## config.mk

```make
export PLATFORM = asap7
export DESIGN_NAME = sram_burst_reader_flat
export DESIGN_NICKNAME = d
export VERILOG_FILES = /design/src/rtl/sram_burst_reader_pkg.sv /design/src/rtl/sram_burst_reader_if.sv /design/src/rtl/sram_burst_reader_fifo.sv /design/src/rtl/sram_burst_reader.sv /design/src/flat_wrapper.sv
export SDC_FILE = /design/constraint.sdc
export NUM_CORES = 1
export LEC_CHECK = 0
export ABC_AREA = 1
export BUFFER_PORTS_ARGS = -buffer_cell BUFx3_ASAP7_75t_R
export CELL_PAD_IN_SITES_DETAIL_PLACEMENT = 2
export CELL_PAD_IN_SITES_GLOBAL_PLACEMENT = 2
export CORE_MARGIN = 0.5
export CORE_UTILIZATION = 43
export CORNER = WC
export CTS_BUF_LIST = BUFx16f_ASAP7_75t_R
export DETAILED_ROUTE_END_ITERATION = 8
export GPL_TIMING_DRIVEN = 0
export PLACE_DENSITY = 0.87
export REMOVE_ABC_BUFFERS = 1
export SETUP_SLACK_MARGIN = 2.0
export SLEW_MARGIN = 10
export SYNTH_ARGS = -nofsm -noshare
export SYNTH_HDL_FRONTEND = slang
export SYNTH_HIERARCHICAL = 1
export SYNTH_MINIMUM_KEEP_SIZE = 0
export SYNTH_SLANG_ARGS = --single-unit
export TNS_END_PERCENT = 100
```

## constraint.sdc

```tcl
# times in ps, capacitances in fF
create_clock -name BOARD_CLK -period 1020 [get_ports BOARD_CLK]
set_input_delay 204 -clock BOARD_CLK [delete_from_list [all_inputs] [get_ports BOARD_CLK]]
set_output_delay 204 -clock BOARD_CLK [all_outputs]
set_load 1 [all_outputs]
```

## src/rtl/sram_burst_reader_pkg.sv

```systemverilog
// Shared widths and burst FSM state encoding for the SRAM burst reader slice.
package typhoon_sram_pkg;

   localparam int SRAM_ADDR_W = 20;
   localparam int SRAM_DATA_W = 16;

   typedef enum logic [2:0] {
      IDLE,
      ISSUE,
      GUARD,
      WAIT,
      DRAIN_ABORT
   } burst_state_t;

   // Word addresses wrap modulo 2^20.
   function automatic logic [SRAM_ADDR_W-1:0] next_addr(input logic [SRAM_ADDR_W-1:0] a);
      return a + SRAM_ADDR_W'(1);
   endfunction

endpackage

```

## src/rtl/sram_burst_reader_if.sv

```systemverilog
// One client port of the dual-clock SRAM controller; master is the requester side.
interface sram_burst_reader_if;
   import typhoon_sram_pkg::*;

   logic [SRAM_ADDR_W-1:0] AddressToSRAM;
   logic                   QueueReadReq;
   logic                   QueueWriteReq;
   logic [SRAM_DATA_W-1:0] DataToSRAM;
   logic                   DataReady;
   logic [SRAM_DATA_W-1:0] DataFromSRAM;

   modport master (
      output AddressToSRAM, QueueReadReq, QueueWriteReq, DataToSRAM,
      input  DataReady, DataFromSRAM
   );

   modport slave (
      input  AddressToSRAM, QueueReadReq, QueueWriteReq, DataToSRAM,
      output DataReady, DataFromSRAM
   );

endinterface

```

## src/rtl/sram_burst_reader_fifo.sv

```systemverilog
// Synchronous show-ahead FIFO: head_o always shows the oldest word while not empty.
module sram_rd_fifo #(
   parameter int DEPTH = 8,
   parameter int WIDTH = 16
) (
   input  logic                     clk_i,
   input  logic                     rst_ni,
   input  logic                     flush_i,
   input  logic                     push_i,
   input  logic [WIDTH-1:0]         push_data_i,
   input  logic                     pop_i,
   output logic [WIDTH-1:0]         head_o,
   output logic [$clog2(DEPTH):0]   count_o,
   output logic                     empty_o,
   output logic                     full_o
);
   localparam int PTR_W = $clog2(DEPTH);

   logic [WIDTH-1:0] mem_q [DEPTH];
   logic [PTR_W-1:0] wr_ptr_q;
   logic [PTR_W-1:0] rd_ptr_q;
   logic [PTR_W:0]   count_q;
   logic             do_push;
   logic             do_pop;

   assign empty_o = (count_q == '0);
   assign full_o  = (count_q == (PTR_W+1)'(DEPTH));
   assign count_o = count_q;
   assign head_o  = mem_q[rd_ptr_q];

   // Pops on empty are dropped here; flush overrides both push and pop.
   assign do_pop  = pop_i && !empty_o && !flush_i;
   assign do_push = push_i && !full_o && !flush_i;

   always_ff @(posedge clk_i or negedge rst_ni) begin
      if (!rst_ni) begin
         wr_ptr_q <= '0;
         rd_ptr_q <= '0;
         count_q  <= '0;
      end else if (flush_i) begin
         wr_ptr_q <= '0;
         rd_ptr_q <= '0;
         count_q  <= '0;
      end else begin
         if (do_push) wr_ptr_q <= wr_ptr_q + PTR_W'(1);
         if (do_pop)  rd_ptr_q <= rd_ptr_q + PTR_W'(1);
         case ({do_push, do_pop})
            2'b10:   count_q <= count_q + (PTR_W+1)'(1);
            2'b01:   count_q <= count_q - (PTR_W+1)'(1);
            default: count_q <= count_q;
         endcase
      end
   end

   always_ff @(posedge clk_i) begin
      if (do_push) mem_q[wr_ptr_q] <= push_data_i;
   end

endmodule

```

## src/rtl/sram_burst_reader.sv

```systemverilog
// Burst read initiator for one SRAM controller port: one outstanding single-word read at a
// time, returned words land in a show-ahead FIFO drained by a valid/ready consumer.
module sram_burst_reader
   import typhoon_sram_pkg::*;
#(
   parameter int DEPTH        = 8,
   parameter int GUARD_CYCLES = 3,
   parameter int TIMEOUT      = 255,
   parameter int LEN_W        = 16
) (
   input  logic                   BOARD_CLK,
   input  logic                   RESET_N,
   input  logic                   START,
   input  logic [SRAM_ADDR_W-1:0] START_ADDR,
   input  logic [LEN_W-1:0]       LENGTH,
   input  logic                   ABORT,
   output logic                   BUSY,
   output logic                   DONE,
   output logic                   ERROR,
   output logic [SRAM_DATA_W-1:0] OUT_DATA,
   output logic                   OUT_VALID,
   input  logic                   OUT_READY,
   output burst_state_t           DBG_STATE,
   sram_burst_reader_if.master    sram
);
   localparam int CNT_W = $clog2(DEPTH) + 1;
   localparam int G_W   = $clog2(GUARD_CYCLES + 2);
   localparam int T_W   = $clog2(TIMEOUT + 1);

   burst_state_t           state_q, state_d;
   logic [SRAM_ADDR_W-1:0] addr_q, addr_d;
   logic [LEN_W-1:0]       rem_q, rem_d;
   logic [G_W-1:0]         guard_q, guard_d;
   logic [T_W-1:0]         tmo_q, tmo_d;
   logic                   error_q, error_d;
   logic                   done_q, done_d;
   logic [1:0]             sync_q;

   logic                   rdy_s;
   logic [G_W-1:0]         guard_inc;
   logic                   guard_done;
   logic                   tmo_hit;
   logic                   req;
   logic                   fifo_push;
   logic                   fifo_flush;
   logic [CNT_W-1:0]       fifo_count;
   logic                   fifo_empty;
   logic                   fifo_full;

   // DataReady comes from the SRAM_CLK domain; DataFromSRAM is only looked at once rdy_s is high.
   assign rdy_s      = sync_q[1];
   assign guard_inc  = guard_q + G_W'(1);
   assign guard_done = (guard_q == G_W'(GUARD_CYCLES));
   assign tmo_hit    = (tmo_q == T_W'(TIMEOUT - 1));

   always_comb begin
      state_d    = state_q;
      addr_d     = addr_q;
      rem_d      = rem_q;
      guard_d    = guard_q;
      tmo_d      = tmo_q;
      error_d    = error_q;
      done_d     = 1'b0;
      req        = 1'b0;
      fifo_push  = 1'b0;
      fifo_flush = 1'b0;
      case (state_q)
         IDLE: begin
            if (ABORT) begin
               fifo_flush = 1'b1;
            end else if (START) begin
               if (LENGTH == '0) begin
                  done_d = 1'b1;
               end else begin
                  addr_d  = START_ADDR;
                  rem_d   = LENGTH;
                  error_d = 1'b0;
                  state_d = ISSUE;
               end
            end
         end
         ISSUE: begin
            // Holding back until a slot is free guarantees the in-flight word always fits.
            if (ABORT) begin
               fifo_flush = 1'b1;
               state_d    = IDLE;
            end else if (fifo_count < CNT_W'(DEPTH)) begin
               req     = 1'b1;
               guard_d = '0;
               tmo_d   = '0;
               state_d = (GUARD_CYCLES == 0) ? WAIT : GUARD;
            end
         end
         GUARD: begin
            guard_d = guard_inc;
            if (ABORT) begin
               fifo_flush = 1'b1;
               state_d    = DRAIN_ABORT;
            end else if (guard_inc == G_W'(GUARD_CYCLES)) begin
               state_d = WAIT;
            end
         end
         WAIT: begin
            if (ABORT) begin
               fifo_flush = 1'b1;
               state_d    = DRAIN_ABORT;
            end else if (rdy_s) begin
               fifo_push = 1'b1;
               addr_d    = next_addr(addr_q);
               rem_d     = rem_q - LEN_W'(1);
               if (rem_q == LEN_W'(1)) begin
                  done_d  = 1'b1;
                  state_d = IDLE;
               end else begin
                  state_d = ISSUE;
               end
            end else if (tmo_hit) begin
               error_d = 1'b1;
               state_d = IDLE;
            end else begin
               tmo_d = tmo_q + T_W'(1);
            end
         end
         DRAIN_ABORT: begin
            // Finish the guard window first so a stale ready cannot end the drain early.
            if (!guard_done) begin
               guard_d = guard_inc;
            end else if (rdy_s || tmo_hit) begin
               state_d = IDLE;
            end else begin
               tmo_d = tmo_q + T_W'(1);
            end
         end
         default: state_d = IDLE;
      endcase
   end

   always_ff @(posedge BOARD_CLK or negedge RESET_N) begin
      if (!RESET_N) begin
         state_q <= IDLE;
         addr_q  <= '0;
         rem_q   <= '0;
         guard_q <= '0;
         tmo_q   <= '0;
         error_q <= 1'b0;
         done_q  <= 1'b0;
         sync_q  <= '0;
      end else begin
         state_q <= state_d;
         addr_q  <= addr_d;
         rem_q   <= rem_d;
         guard_q <= guard_d;
         tmo_q   <= tmo_d;
         error_q <= error_d;
         done_q  <= done_d;
         sync_q  <= {sync_q[0], sram.DataReady};
      end
   end

   always_ff @(posedge BOARD_CLK) begin
      if (RESET_N && fifo_push) assert (!fifo_full);
   end

   // Output stream: a word moves on each rising edge with OUT_VALID && OUT_READY; OUT_VALID
   // never depends on OUT_READY and the head word is stable until it is taken.
   sram_rd_fifo #(
      .DEPTH (DEPTH),
      .WIDTH (SRAM_DATA_W)
   ) u_fifo (
      .clk_i       (BOARD_CLK),
      .rst_ni      (RESET_N),
      .flush_i     (fifo_flush),
      .push_i      (fifo_push),
      .push_data_i (sram.DataFromSRAM),
      .pop_i       (OUT_READY),
      .head_o      (OUT_DATA),
      .count_o     (fifo_count),
      .empty_o     (fifo_empty),
      .full_o      (fifo_full)
   );

   assign OUT_VALID          = !fifo_empty;
   assign BUSY               = (state_q != IDLE);
   assign DONE               = done_q;
   assign ERROR              = error_q;
   assign DBG_STATE          = state_q;
   assign sram.QueueReadReq  = req;
   assign sram.AddressToSRAM = addr_q;
   assign sram.QueueWriteReq = 1'b0;
   assign sram.DataToSRAM    = '0;

endmodule

```

## src/flat_wrapper.sv

```systemverilog
// flat-port wrapper written by rule: the top's interface ports become plain ports
module sram_burst_reader_flat import typhoon_sram_pkg::*;
#(
   parameter int DEPTH        = 8,
   parameter int GUARD_CYCLES = 3,
   parameter int TIMEOUT      = 255,
   parameter int LEN_W        = 16
)
  (BOARD_CLK, RESET_N, START, START_ADDR, LENGTH, ABORT, BUSY, DONE, ERROR, OUT_DATA, OUT_VALID, OUT_READY, DBG_STATE, sram_AddressToSRAM, sram_QueueReadReq, sram_QueueWriteReq, sram_DataToSRAM, sram_DataReady, sram_DataFromSRAM);
  sram_burst_reader_if sram_i ();
  input  logic BOARD_CLK;
  input  logic RESET_N;
  input  logic START;
  input  logic [SRAM_ADDR_W-1:0] START_ADDR;
  input  logic [LEN_W-1:0] LENGTH;
  input  logic ABORT;
  output logic BUSY;
  output logic DONE;
  output logic ERROR;
  output logic [SRAM_DATA_W-1:0] OUT_DATA;
  output logic OUT_VALID;
  input  logic OUT_READY;
  output burst_state_t DBG_STATE;
  output wire logic [$bits(sram_i.AddressToSRAM)-1:0] sram_AddressToSRAM;
  output wire logic [$bits(sram_i.QueueReadReq)-1:0] sram_QueueReadReq;
  output wire logic [$bits(sram_i.QueueWriteReq)-1:0] sram_QueueWriteReq;
  output wire logic [$bits(sram_i.DataToSRAM)-1:0] sram_DataToSRAM;
  input wire logic [$bits(sram_i.DataReady)-1:0] sram_DataReady;
  input wire logic [$bits(sram_i.DataFromSRAM)-1:0] sram_DataFromSRAM;
  assign sram_AddressToSRAM = sram_i.AddressToSRAM;
  assign sram_QueueReadReq = sram_i.QueueReadReq;
  assign sram_QueueWriteReq = sram_i.QueueWriteReq;
  assign sram_DataToSRAM = sram_i.DataToSRAM;
  assign sram_i.DataReady = sram_DataReady;
  assign sram_i.DataFromSRAM = sram_DataFromSRAM;
  sram_burst_reader #(.DEPTH(DEPTH), .GUARD_CYCLES(GUARD_CYCLES), .TIMEOUT(TIMEOUT), .LEN_W(LEN_W)) u_core (.BOARD_CLK(BOARD_CLK), .RESET_N(RESET_N), .START(START), .START_ADDR(START_ADDR), .LENGTH(LENGTH), .ABORT(ABORT), .BUSY(BUSY), .DONE(DONE), .ERROR(ERROR), .OUT_DATA(OUT_DATA), .OUT_VALID(OUT_VALID), .OUT_READY(OUT_READY), .DBG_STATE(DBG_STATE), .sram(sram_i));
endmodule
```

## asap7_excerpts/config.mk

```make
# Excerpt of asap7/config.mk
# A value set with ?= is a default, which the design's own settings replace.
export DONT_USE_CELLS          = *x1p*_ASAP7* *xp*_ASAP7*
export DONT_USE_CELLS          += SDF* ICG*
export PLACE_DENSITY ?= 0.60
export MIN_ROUTING_LAYER       ?= M2
export MIN_CLK_ROUTING_LAYER   ?= M4
export MAX_ROUTING_LAYER       ?= M7
```

## asap7_excerpts/tech.lef

```lef
# Excerpt of asap7/lef/asap7_tech_1x_201209.lef
LAYER M1
  TYPE ROUTING ;
  DIRECTION VERTICAL ;
  PITCH 0.036 ;
  WIDTH 0.018 ;
END M1
LAYER M2
  TYPE ROUTING ;
  DIRECTION HORIZONTAL ;
  WIDTH 0.018 ;
  PITCH 0.045 0.036 ;
END M2
LAYER M3
  TYPE ROUTING ;
  DIRECTION VERTICAL ;
  PITCH 0.036 ;
  WIDTH 0.018 ;
END M3
LAYER M4
  TYPE ROUTING ;
  DIRECTION HORIZONTAL ;
  PITCH 0.048 ;
  WIDTH 0.024 ;
END M4
LAYER M5
  TYPE ROUTING ;
  DIRECTION VERTICAL ;
  PITCH 0.048 ;
  WIDTH 0.024 ;
END M5
LAYER M6
  TYPE ROUTING ;
  DIRECTION HORIZONTAL ;
  PITCH 0.064 ;
  WIDTH 0.032 ;
END M6
LAYER M7
  TYPE ROUTING ;
  DIRECTION VERTICAL ;
  PITCH 0.064 ;
  WIDTH 0.032 ;
  TYPE ROUTING ;
  DIRECTION VERTICAL ;
END M7
# Excerpt of asap7/lef/asap7sc7p5t_28_R_1x_220121a.lef
SITE asap7sc7p5t
  CLASS CORE ;
  SIZE 0.054 BY 0.270 ;
END asap7sc7p5t
```

## asap7_excerpts/setRC.tcl

```tcl
# Excerpt of asap7/setRC.tcl
# kohm/um and fF/um, for estimates until the routed wires are extracted.
set_layer_rc -layer M2 -resistance 4.62311E-02 -capacitance 1.84542E-01
set_layer_rc -layer M3 -resistance 3.63251E-02 -capacitance 1.53955E-01
set_layer_rc -layer M4 -resistance 2.03083E-02 -capacitance 1.89434E-01
set_layer_rc -layer M5 -resistance 1.93005E-02 -capacitance 1.71593E-01
set_layer_rc -layer M6 -resistance 1.18619E-02 -capacitance 1.76146E-01
set_layer_rc -layer M7 -resistance 1.25311E-02 -capacitance 1.47030E-01
set_wire_rc -signal -resistance 3.23151E-02 -capacitance 1.73323E-01
set_wire_rc -clock -resistance 5.13971E-02 -capacitance 1.44549E-01
```

## asap7_excerpts/cells.lib

```liberty
/* Parts of the Liberty data used for synthesis and timing (excerpt, values as in the source).
   Cells: for some kinds of gate, the type with the most instances after synthesis. Some cells of
   the worst setup path after synthesis are included. Some of that path's arcs have their delay
   table, in full. Where several tables fit an arc's edges, the slowest sets its delay; tables that
   set no delay on this path are left out. Further tables are examples, with their first few index
   points only. All files have the units and conditions of the first. Other cells, attributes and
   tables are omitted. */
/* asap7/lib/NLDM/asap7sc7p5t_AO_RVT_SS_nldm_211120.lib.gz */
library (asap7sc7p5t_AO_RVT_SS_nldm_211120) {
  delay_model : table_lookup;
  capacitive_load_unit (1,ff);
  leakage_power_unit : "1pW";
  time_unit : "1ps";
  voltage_unit : "1V";
  input_threshold_pct_fall : 50;
  input_threshold_pct_rise : 50;
  nom_temperature : 100;
  nom_voltage : 0.63;
  output_threshold_pct_fall : 50;
  output_threshold_pct_rise : 50;
  slew_lower_threshold_pct_fall : 10;
  slew_lower_threshold_pct_rise : 10;
  slew_upper_threshold_pct_fall : 90;
  slew_upper_threshold_pct_rise : 90;
  operating_conditions (PVT_0P63V_100C) {
    process : 1;
    temperature : 100;
    voltage : 0.63;
  }
  cell (AO21x1_ASAP7_75t_R) {
    area : 0.08748;
    leakage_power () {
      value : 1595.57;
    }
    pin (Y) {
      direction : output;
      function : "(A1 * A2) + (B)";
    }
    pin (A1) {
      direction : input;
      capacitance : 0.514506;
    }
    pin (A2) {
      direction : input;
      capacitance : 0.528252;
    }
    pin (B) {
      direction : input;
      capacitance : 0.529141;
    }
  }
}
/* asap7/lib/NLDM/asap7sc7p5t_OA_RVT_SS_nldm_211120.lib.gz */
library (asap7sc7p5t_OA_RVT_SS_nldm_211120) {
  lu_table_template (delay_template_7x7_x1) {
    variable_1 : input_net_transition;
    variable_2 : total_output_net_capacitance;
  }
  cell (OAI21x1_ASAP7_75t_R) {
    area : 0.11664;
    leakage_power () {
      value : 1909.21;
    }
    pin (Y) {
      direction : output;
      function : "(!A1 * !A2) + (!B)";
    }
    pin (A1) {
      direction : input;
      capacitance : 1.02824;
    }
    pin (A2) {
      direction : input;
      capacitance : 0.874367;
    }
    pin (B) {
      direction : input;
      capacitance : 1.16756;
    }
  }
  cell (OAI22x1_ASAP7_75t_R) {
    area : 0.1458;
    pin (Y) {
      direction : output;
      function : "(!A1 * !A2) + (!B1 * !B2)";
      timing () {
        related_pin : "B2";
        timing_sense : negative_unate;
        timing_type : combinational;
        when : "(A1 * A2 * !B1)";
        cell_rise (delay_template_7x7_x1) {
          index_1 ("5, 10, 20, 40, 80, 160, 320");
          index_2 ("0.72, 1.44, 2.88, 5.76, 11.52, 23.04, 46.08");
          values ( \
            "17.6772, 22.3749, 31.5162, 49.8177, 86.336, 159.267, 305.025", \
            "18.9897, 23.6786, 32.9529, 51.2652, 87.7583, 160.708, 306.467", \
            "21.9911, 26.6105, 35.9896, 54.3224, 90.6809, 163.766, 309.42", \
            "27.8868, 33.1101, 42.398, 60.7225, 97.0654, 169.92, 315.593", \
            "35.8354, 42.7211, 54.273, 73.6625, 110.118, 182.87, 327.724", \
            "46.125, 55.226, 70.5963, 96.1358, 136.715, 209.265, 354.239", \
            "60.4224, 72.1848, 92.2308, 125.768, 178.752, 261.712, 406.584" \
          );
        }
      }
    }
    pin (A1) {
      direction : input;
      capacitance : 0.986373;
    }
    pin (A2) {
      direction : input;
      capacitance : 1.12479;
    }
    pin (B1) {
      direction : input;
      capacitance : 0.900174;
    }
    pin (B2) {
      direction : input;
      capacitance : 1.03847;
    }
  }
}
/* asap7/lib/NLDM/asap7sc7p5t_SEQ_RVT_SS_nldm_220123.lib */
library (asap7sc7p5t_SEQ_RVT_SS_nldm_220123) {
  power_lut_template (passive_power_template_7x1) {
    variable_1 : input_transition_time;
  }
  cell (DFFHQNx1_ASAP7_75t_R) {
    area : 0.2916;
    leakage_power () {
      value : 3148.24;
    }
    pin (QN) {
      direction : output;
      function : "IQN";
    }
    pin (CLK) {
      direction : input;
      capacitance : 0.446638;
      internal_power () {
        when : "(!D * !QN)";
        fall_power (passive_power_template_7x1) {
          index_1 ("5, 10");
          values ( \
            "0.451302, 0.449199" \
          );
        }
      }
    }
    pin (D) {
      direction : input;
      capacitance : 0.524726;
    }
    ff (IQN,IQNN) {
      clocked_on : "CLK";
      next_state : "!D";
    }
  }
}
/* asap7/lib/NLDM/asap7sc7p5t_SIMPLE_RVT_SS_nldm_211120.lib.gz */
library (asap7sc7p5t_SIMPLE_RVT_SS_nldm_211120) {
  lu_table_template (delay_template_7x7_x1) {
    variable_1 : input_net_transition;
    variable_2 : total_output_net_capacitance;
  }
  cell (FAx1_ASAP7_75t_R) {
    area : 0.20412;
    pin (CON) {
      direction : output;
      function : "(!A * !B) + (!A * !CI) + (!B * !CI)";
      timing () {
        related_pin : "CI";
        timing_sense : negative_unate;
        timing_type : combinational;
        when : "(!A * B)";
        cell_rise (delay_template_7x7_x1) {
          index_1 ("5, 10, 20, 40, 80, 160, 320");
          index_2 ("0.72, 1.44, 2.88, 5.76, 11.52, 23.04, 46.08");
          values ( \
            "27.9516, 37.3704, 55.892, 92.704, 166.124, 312.832, 606.115", \
            "29.31, 38.8267, 57.3897, 94.336, 167.778, 314.371, 607.774", \
            "32.0129, 41.5366, 60.1928, 97.097, 170.549, 317.345, 610.632", \
            "38.159, 47.5405, 66.3862, 103.154, 176.615, 323.43, 616.578", \
            "48.9991, 60.1423, 78.7871, 115.905, 189.378, 335.944, 628.896", \
            "62.8874, 77.562, 102.234, 142.413, 215.432, 362.049, 653.64", \
            "81.2644, 100.136, 133.055, 185.991, 268.186, 413.807, 706.208" \
          );
        }
      }
    }
    pin (SN) {
      direction : output;
      function : "(A * B * !CI) + (A * !B * CI) + (!A * B * CI) + (!A * !B * !CI)";
    }
    pin (A) {
      direction : input;
      capacitance : 1.68142;
    }
    pin (B) {
      direction : input;
      capacitance : 1.83977;
    }
    pin (CI) {
      direction : input;
      capacitance : 1.3961;
    }
  }
  cell (NAND2x1_ASAP7_75t_R) {
    area : 0.08748;
    leakage_power () {
      value : 1019.9;
    }
    pin (Y) {
      direction : output;
      function : "(!A) + (!B)";
    }
    pin (A) {
      direction : input;
      capacitance : 0.924899;
    }
    pin (B) {
      direction : input;
      capacitance : 0.924444;
    }
  }
}
```

# Word-level counts from Yosys, hierarchy flattened
# Memory sizes are Yosys's and may differ from the RTL's.
# Cells that the tools add are included.
[op_classes] multipliers=0 bitwise=0 add_sub_neg=8 n_reduce_logical=24 n_eq_ne=28 n_shift=0 n_mux=68 n_div=0 order_cmp=1
[ops] cell="2-to-1 mux 20 bit" n=5
[ops] cell="2-to-1 mux 16 bit" n=5
[ops] cell="2-to-1 mux 3 bit" n=19
[ops] cell="2-to-1 mux 8 bit" n=7
[ops] cell="one-hot mux 20 bit (2 select lines)" n=1
[ops] cell="one-hot mux 16 bit (2 select lines)" n=1
[ops] cell="one-hot mux 8 bit (3 select lines)" n=1
[ops] cell="2-to-1 mux 1 bit" n=23
[ops] cell="adder 20 x 1 -> 20 bit, second input constant" n=1
[ops] cell="inequality test 2 bit, second input constant" n=9
[ops] cell="== test 16 x 1 -> 1 bit, second input constant" n=1
[ops] cell="zero test 16 bit" n=1
[ops] cell="AND reduction 8 bit" n=2
[ops] cell="subtractor 16 x 1 -> 16 bit, second input constant" n=1
[ops] cell="one-hot mux 3 bit (5 select lines)" n=1
[ops] cell="== test 3 x 2 -> 1 bit, second input constant" n=4
[ops] cell="nonzero test 3 bit" n=4
[ops] cell="inequality test 2 x 1 -> 1 bit, second input constant" n=5
[ops] cell="adder 3 x 1 -> 3 bit, second input constant" n=3
[ops] cell="one-hot mux 3 bit (3 select lines)" n=1
[ops] cell="adder 8 x 1 -> 8 bit, second input constant" n=1
[ops] cell="== test 8 bit, second input constant" n=1
[ops] cell="one-hot mux 4 bit (2 select lines)" n=1
[ops] cell="AND reduction 7 bit" n=1
[ops] cell="21 further kinds" n=30
[word_totals] inputBits=58 wordCells=141 output_inout_bits=61 regBits=64 latchBits=0 mem_count=1 ram_bits=128 rom_bits=0
[mem_list] name="u_core.u_fifo.mem_q" depth=8 word_bits=16 read_ports=1 rd_clocked_by_memory_dff=0 wr=1 line_no="sram_burst_reader_fifo.sv:19" rtl="logic [WIDTH-1:0] mem_q [DEPTH];"

# Logic depth before layout (Yosys ltp)
[depth] depth_word=8 ltp_mapped=14 mapped_depth_nobuf=12

# Hierarchy
# The synthesis kept the hierarchy.
[modules_own_cells] mod="sram_rd_fifo" seq_area_each_um2=41.116 instances=1 area_each_um2=100.398 cells_each=737
[modules_own_cells] mod="sram_burst_reader" seq_area_each_um2=20.470 instances=1 area_each_um2=69.459 cells_each=568

# Least setup slack after synthesis
# No wires, ideal clock.
[synth_path] path_kind="input-to-reg" start="in ABORT" end="reg u_core.u_fifo.count_q[2], in the netlist u_core/u_fifo/count_o[2]" t_required_ps=980.8 path_slack_ps=287.9 path_buffers=2 arrival_time_ps=692.9 setup_time_ps=39.2 path_stages=13 path_cell_list="BUFx2 -> INVx1 -> AND3x1 -> BUFx6f -> INVx1 -> NOR2x1 -> OAI21x1 -> NAND2x1 -> INVx1 -> FAx1 -> XOR2x2 -> XOR2x2 -> OAI22x1"
[synth_via] elab_chain_cells=7 elab_cells_between_ends=13 cone_classes="eq/ne: 2; mux: 6; reduce/logical: 5"
[synth_rtl] element="start: declaration" line_no="flat_wrapper.sv:16" rtl="input logic ABORT;"
[synth_rtl] element="2-to-1 mux 1 bit (*)" line_no="sram_burst_reader.sv:104" rtl="if (ABORT) begin"
[synth_rtl] element="2-to-1 mux 1 bit (*)" line_no="sram_burst_reader.sv:67" rtl="case (state_q)"
[synth_rtl] element="via u_core.fifo_push" line_no="sram_burst_reader.sv:44" rtl="logic fifo_push;"
[synth_rtl] element="logical AND 1 bit (*) (2 in series)" line_no="sram_burst_reader_fifo.sv:33" rtl="assign do_push = push_i && !full_o && !flush_i;"
[synth_rtl] element="== test 2 x 1 -> 1 bit / == test 2 bit (equally long branches)" line_no="sram_burst_reader_fifo.sv:47" rtl="case ({do_push, do_pop})"
[synth_rtl] element="one-hot mux 4 bit (2 select lines)" line_no="sram_burst_reader_fifo.sv:47"
[synth_rtl] element="2-to-1 mux 4 bit" line_no="sram_burst_reader_fifo.sv:40" rtl="end else if (flush_i) begin"
[synth_rtl] element="end signal: assignment" line_no="sram_burst_reader_fifo.sv:48" rtl="2'b10: count_q <= count_q + (PTR_W+1)'(1);"
[synth_rtl] element="end signal: assignment" line_no="sram_burst_reader_fifo.sv:49" rtl="2'b01: count_q <= count_q - (PTR_W+1)'(1);"
[synth_rtl] element="end signal: assignment" line_no="sram_burst_reader_fifo.sv:50" rtl="default: count_q <= count_q;"
[synth_rtl] element="end: declaration" line_no="sram_burst_reader_fifo.sv:22" rtl="logic [PTR_W:0] count_q;"
# Mark *: on every way through the listed nets, which the timed path passes. The rest lies on a longest branch.
# A chain may end at the register's enable or synchronous reset.

# Worst setup path after layout
[layout_path] start="reg u_core.state_q[2], in the netlist u_core/DBG_STATE[2]" end="out sram_QueueReadReq"
[layout_via] elab_chain_cells=2
[layout_rtl] element="start: declaration" line_no="sram_burst_reader.sv:30" rtl="burst_state_t state_q, state_d;"
[layout_rtl] element="start signal: assignment" line_no="sram_burst_reader.sv:149" rtl="state_q <= state_d;"
[layout_rtl] element="== test 3 x 1 -> 1 bit" line_no="sram_burst_reader.sv:67"
[layout_rtl] element="2-to-1 mux 1 bit" line_no="sram_burst_reader.sv:67"
[layout_rtl] element="end: declaration" line_no="flat_wrapper.sv:25" rtl="output wire logic [$bits(sram_i.QueueReadReq)-1:0] sram_QueueReadReq;"
# Every way passes these cells.

# Use of the excerpt's cells after synthesis
[synth_cells_by_type] cell="AO21x1" n=208 total_area_um2=18.196
[synth_cells_by_type] cell="NAND2x1" n=191 total_area_um2=16.709
[synth_cells_by_type] cell="OAI21x1" n=180 total_area_um2=20.995
[synth_cells_by_type] cell="DFFHQNx1" n=128 total_area_um2=37.325
[synth_cells_by_type] cell="OAI22x1" n=7 total_area_um2=1.021
[synth_cells_by_type] cell="FAx1" n=1 total_area_um2=0.204
[synth_cells_by_type] cell="types not in the excerpt (32)" n=590 total_area_um2=75.408
[synth_cells_by_type] cell="all cells" n=1305 total_area_um2=169.857

# Worst setup path after synthesis, arc by arc
# No wires, ideal clock.
[synth_path_start] path_kind="input-to-reg" port_arrival_ps=204.0
[synth_arcs] cell="BUFx2" arc="A->Y" edge_in_out="fall->fall" input_slew_ps=0.0 fanout=6 load_cap_fF=4.60 arc_delay_ps=35.4
[synth_arcs] cell="INVx1" arc="A->Y" edge_in_out="fall->rise" input_slew_ps=30.0 fanout=8 load_cap_fF=5.97 arc_delay_ps=52.9
[synth_arcs] cell="AND3x1" arc="C->Y" edge_in_out="rise->rise" input_slew_ps=89.0 fanout=1 load_cap_fF=1.12 arc_delay_ps=51.8
[synth_arcs] cell="BUFx6f" arc="A->Y" edge_in_out="rise->rise" input_slew_ps=27.1 fanout=5 load_cap_fF=5.03 arc_delay_ps=31.2
[synth_arcs] cell="INVx1" arc="A->Y" edge_in_out="rise->fall" input_slew_ps=18.5 fanout=1 load_cap_fF=0.95 arc_delay_ps=14.1
[synth_arcs] cell="NOR2x1" arc="B->Y" edge_in_out="fall->rise" input_slew_ps=14.5 fanout=1 load_cap_fF=1.17 arc_delay_ps=17.8
[synth_arcs] cell="OAI21x1" arc="B->Y" edge_in_out="rise->fall" input_slew_ps=26.7 fanout=7 load_cap_fF=6.42 arc_delay_ps=43.9
[synth_arcs] cell="NAND2x1" arc="A->Y" edge_in_out="fall->rise" input_slew_ps=69.0 fanout=5 load_cap_fF=4.18 arc_delay_ps=61.0
[synth_arcs] cell="INVx1" arc="A->Y" edge_in_out="rise->fall" input_slew_ps=78.9 fanout=1 load_cap_fF=1.40 arc_delay_ps=31.5
[synth_arcs] cell="FAx1" arc="CI->CON" edge_in_out="fall->rise" input_slew_ps=33.2 fanout=1 load_cap_fF=0.90 arc_delay_ps=38.4
[synth_arcs] cell="XOR2x2" arc="B->Y" edge_in_out="rise->fall" input_slew_ps=61.5 fanout=1 load_cap_fF=0.89 arc_delay_ps=49.5
[synth_arcs] cell="XOR2x2" arc="B->Y" edge_in_out="fall->fall" input_slew_ps=16.3 fanout=1 load_cap_fF=1.03 arc_delay_ps=41.3
[synth_arcs] cell="OAI22x1" arc="B2->Y" edge_in_out="fall->rise" input_slew_ps=17.5 fanout=1 load_cap_fF=0.53 arc_delay_ps=20.0
[synth_capture] arrival_time_ps=692.9 t_required_ps=980.8 path_slack_ps=287.9

==> flow_metrics.py <==
metrics = {
    "final_layout": {
        "fin_nets": 1522,
        "regArea_um2": 61.6,
        "final_cell_mix": "208 x AO21x1, 191 x NAND2x1, 180 x OAI21x1, 128 x DFFHQNx1, 102 x BUFx3",
        "fillers": 2478,
        "antenna_cells": 0,
        "final_common_cell": "AO21x1",
        "multiInputGateArea_um2": 90.3,
        "areaGrowthSynthToFinish_pct": 12.9,
        "final_area_um2": 192,
        "drive_above_1_share": 0.234,
    },
    "worst_setup_path": {
        "cp.arrival_ps": 710,
        "cp-start-kind": "flip-flop",
        "r2r_start": "u_core/DBG_STATE[0]$_DFFE_PN0P_",
        "cp-endpoint": "sram_QueueReadReq",
        "path_depth": 10,
        "crit_start": "u_core/DBG_STATE[2]$_DFFE_PN0P_",
        "end_kind": "primary output",
        "critPathTopFamily": "simple AND/OR/NAND/NOR gates",
        "crit_type": "reg -> out",
        "crit_buf_inv": 4,
        "critical_path.max_fanout": 13,
        "slowest_stage": "DFFASRHQNx1",
        "crit_required_ps": 816,
        "r2r_end": "u_core/u_fifo/mem_q[2][5]$_DFFE_PP_",
        "cp_cell_sequence": "INVx3 -> NOR2x1 -> NAND2x1 -> BUFx3 -> BUFx6f -> AND2x2 -> OAI21x1 -> NAND2x2 -> NOR2x1 -> BUFx3",
        "slowest_delay_ps": 141,
        "reg2regPathDepth": 13,
        "r2r_setup_slack_ps": 195,
    },
    "route": {
        "via_count": 11700,
        "drc": 0,
        "m3_length_um": 2190,
        "vias_per_cell": 7.24,
        "drt_pre_antenna_iters": 3,
        "drtIter0Drc": 153,
        "wire_per_inst_um": 2.47,
        "wl_m2_um": 1520,
        "ant_nets": 0,
        "routed_wl_um": 4010,
        "dr_wl_m4_um": 218,
    },
    "worst_hold_path": {
        "hp-start": "u_core/sync_q[0]$_DFF_PN0_",
        "holdCritPathClass": "reg -> reg",
    },
    "cts": {
        "numCtsBuffers": 17,
        "cts.sinks": 192,
        "htreeDepth": 4,
        "clkLatencyLatePin_ps": 90,
        "ctsRootBufferMaster": "BUFx16f",
        "clk_path_buf_depth": 2,
        "cts.clk_slew.worst_paths_ps": 21,
        "cts_setup_buffers": 0,
        "post_cts_resized": 0,
        "cts_tree": "done",
        "cts_hold_buffers": 0,
    },
    "job": {
        "timing.max_cap.violations": 0,
    },
    "placed_design": {
        "dpl.hpwl_um": 2880,
        "io_buffers": 101,
        "dp_slack_ps": 198,
        "dpl_cell_area_um2": 183,
        "gp_congestion": 0.551,
    },
    "floorplanning": {
        "pin_count": 119,
        "die_y_um": 20.9,
        "fp.coreArea_um2": 391,
        "dieArea_um2": 436,
        "rows": 73,
        "die_w_um": 20.9,
        "start_util": 0.435,
    },
    "power": {
        "power.total_mw": 0.818,
        "peakVddDrop_mv": 1.30,
        "total_leakage_power_nw": 2390,
        "p_per_area_nw_per_um2": 4270,
    },
    "timing": {
        "setup_tns_ps": 0,
        "worst_pin_slew_ps": 236,
        "fmax_ghz": 1.09,
        "hold_viol": 0,
        "setup_slack_ps": 106,
        "slew_headroom": 0.264,
        "period_needed_ps": 914,
        "rsz0062_at_grt": "false",
        "setup_viol": 0,
        "fin_worst_skew_ps": 12.2,
        "drv_slew": 0,
        "post-route-period-util": 0.896,
    },
    "grt": {
        "grt_usage": 0.114,
        "overflow": 0,
        "grt_pass1_vias": 11800,
        "grt_pass1_wl_um": 6260,
        "grt_max_degree": 65,
    },
    "yosys": {
        "yosys_warnings": 34,
        "syn_inst": 1304,
        "syn_avg_cell_area_um2": 0.130,
        "synth_area_um2": 170,
    },
    "status": {
        "outcome": "completed",
    },
}
## layer usage
metal  up-vias  track usage  part of all wire
M7           -            0                 0
M5           0       0.0231             0.020
M3         435        0.255              0.55
M1        4487            -                 -
M2        6724        0.246              0.38
M4          94       0.0262             0.054
M6           0            0                 0
## sequential cells by signal, indices dropped and copies added (netlist names)
signal                     flops
u_core/u_fifo/mem_q          128
u_core/sram.AddressToSRAM     20
u_core/rem_q                  16
u_core/tmo_q                   8
u_core/u_fifo/count_o          4
u_core/DBG_STATE               3
u_core/guard_q                 3
u_core/u_fifo/rd_ptr_q         3
u_core/u_fifo/wr_ptr_q         3
u_core/sync_q                  2
u_core/DONE                    1
u_core/ERROR                   1
## area by class of cell
cell class,instances,area share
clock inverters,13,0.0116
tie cells,81,0.0185
flip-flops and latches,192,0.321
repair buffers,174,0.100
clock buffers,19,0.0318
well taps,146,0.0222
inverters,96,0.0232
multi-input cells,901,0.471
## power breakdown
group | internal (mW) | switching [mW]
clock | 0.105 | 0.0795
sequential | 0.215 | 0.0316
combinational | 0.168 | 0.216
total | 0.489 | 0.327
## per-stage QoR
| step | utilization | hold slack, ps | cells |
|---|---|---|---|
| after floorplan | - | 67.2 | 1270 |
| after global placement | 0.443 | 69.6 | 1517 |
| after detailed placement | 0.468 | 69.1 | 1588 |
| after CTS | 0.489 | 70.3 | 1620 |
| after global routing | 0.491 | 72.9 | 1622 |
| final | 0.491 | 69.5 | 1622 |
## worst min path at each step
stage                                            end  depth (start not counted)  slack, ps
after floorplan           u_core/sync_q[1]$_DFF_PN0_                          1         67
final                     u_core/sync_q[1]$_DFF_PN0_                          1         70
after detailed placement  u_core/sync_q[1]$_DFF_PN0_                          1         69
after CTS                 u_core/sync_q[1]$_DFF_PN0_                          1         70
after global routing      u_core/sync_q[1]$_DFF_PN0_                          1         73
after global placement    u_core/sync_q[1]$_DFF_PN0_                          1         70
Note: power is estimated with default switching activity, not from simulation.
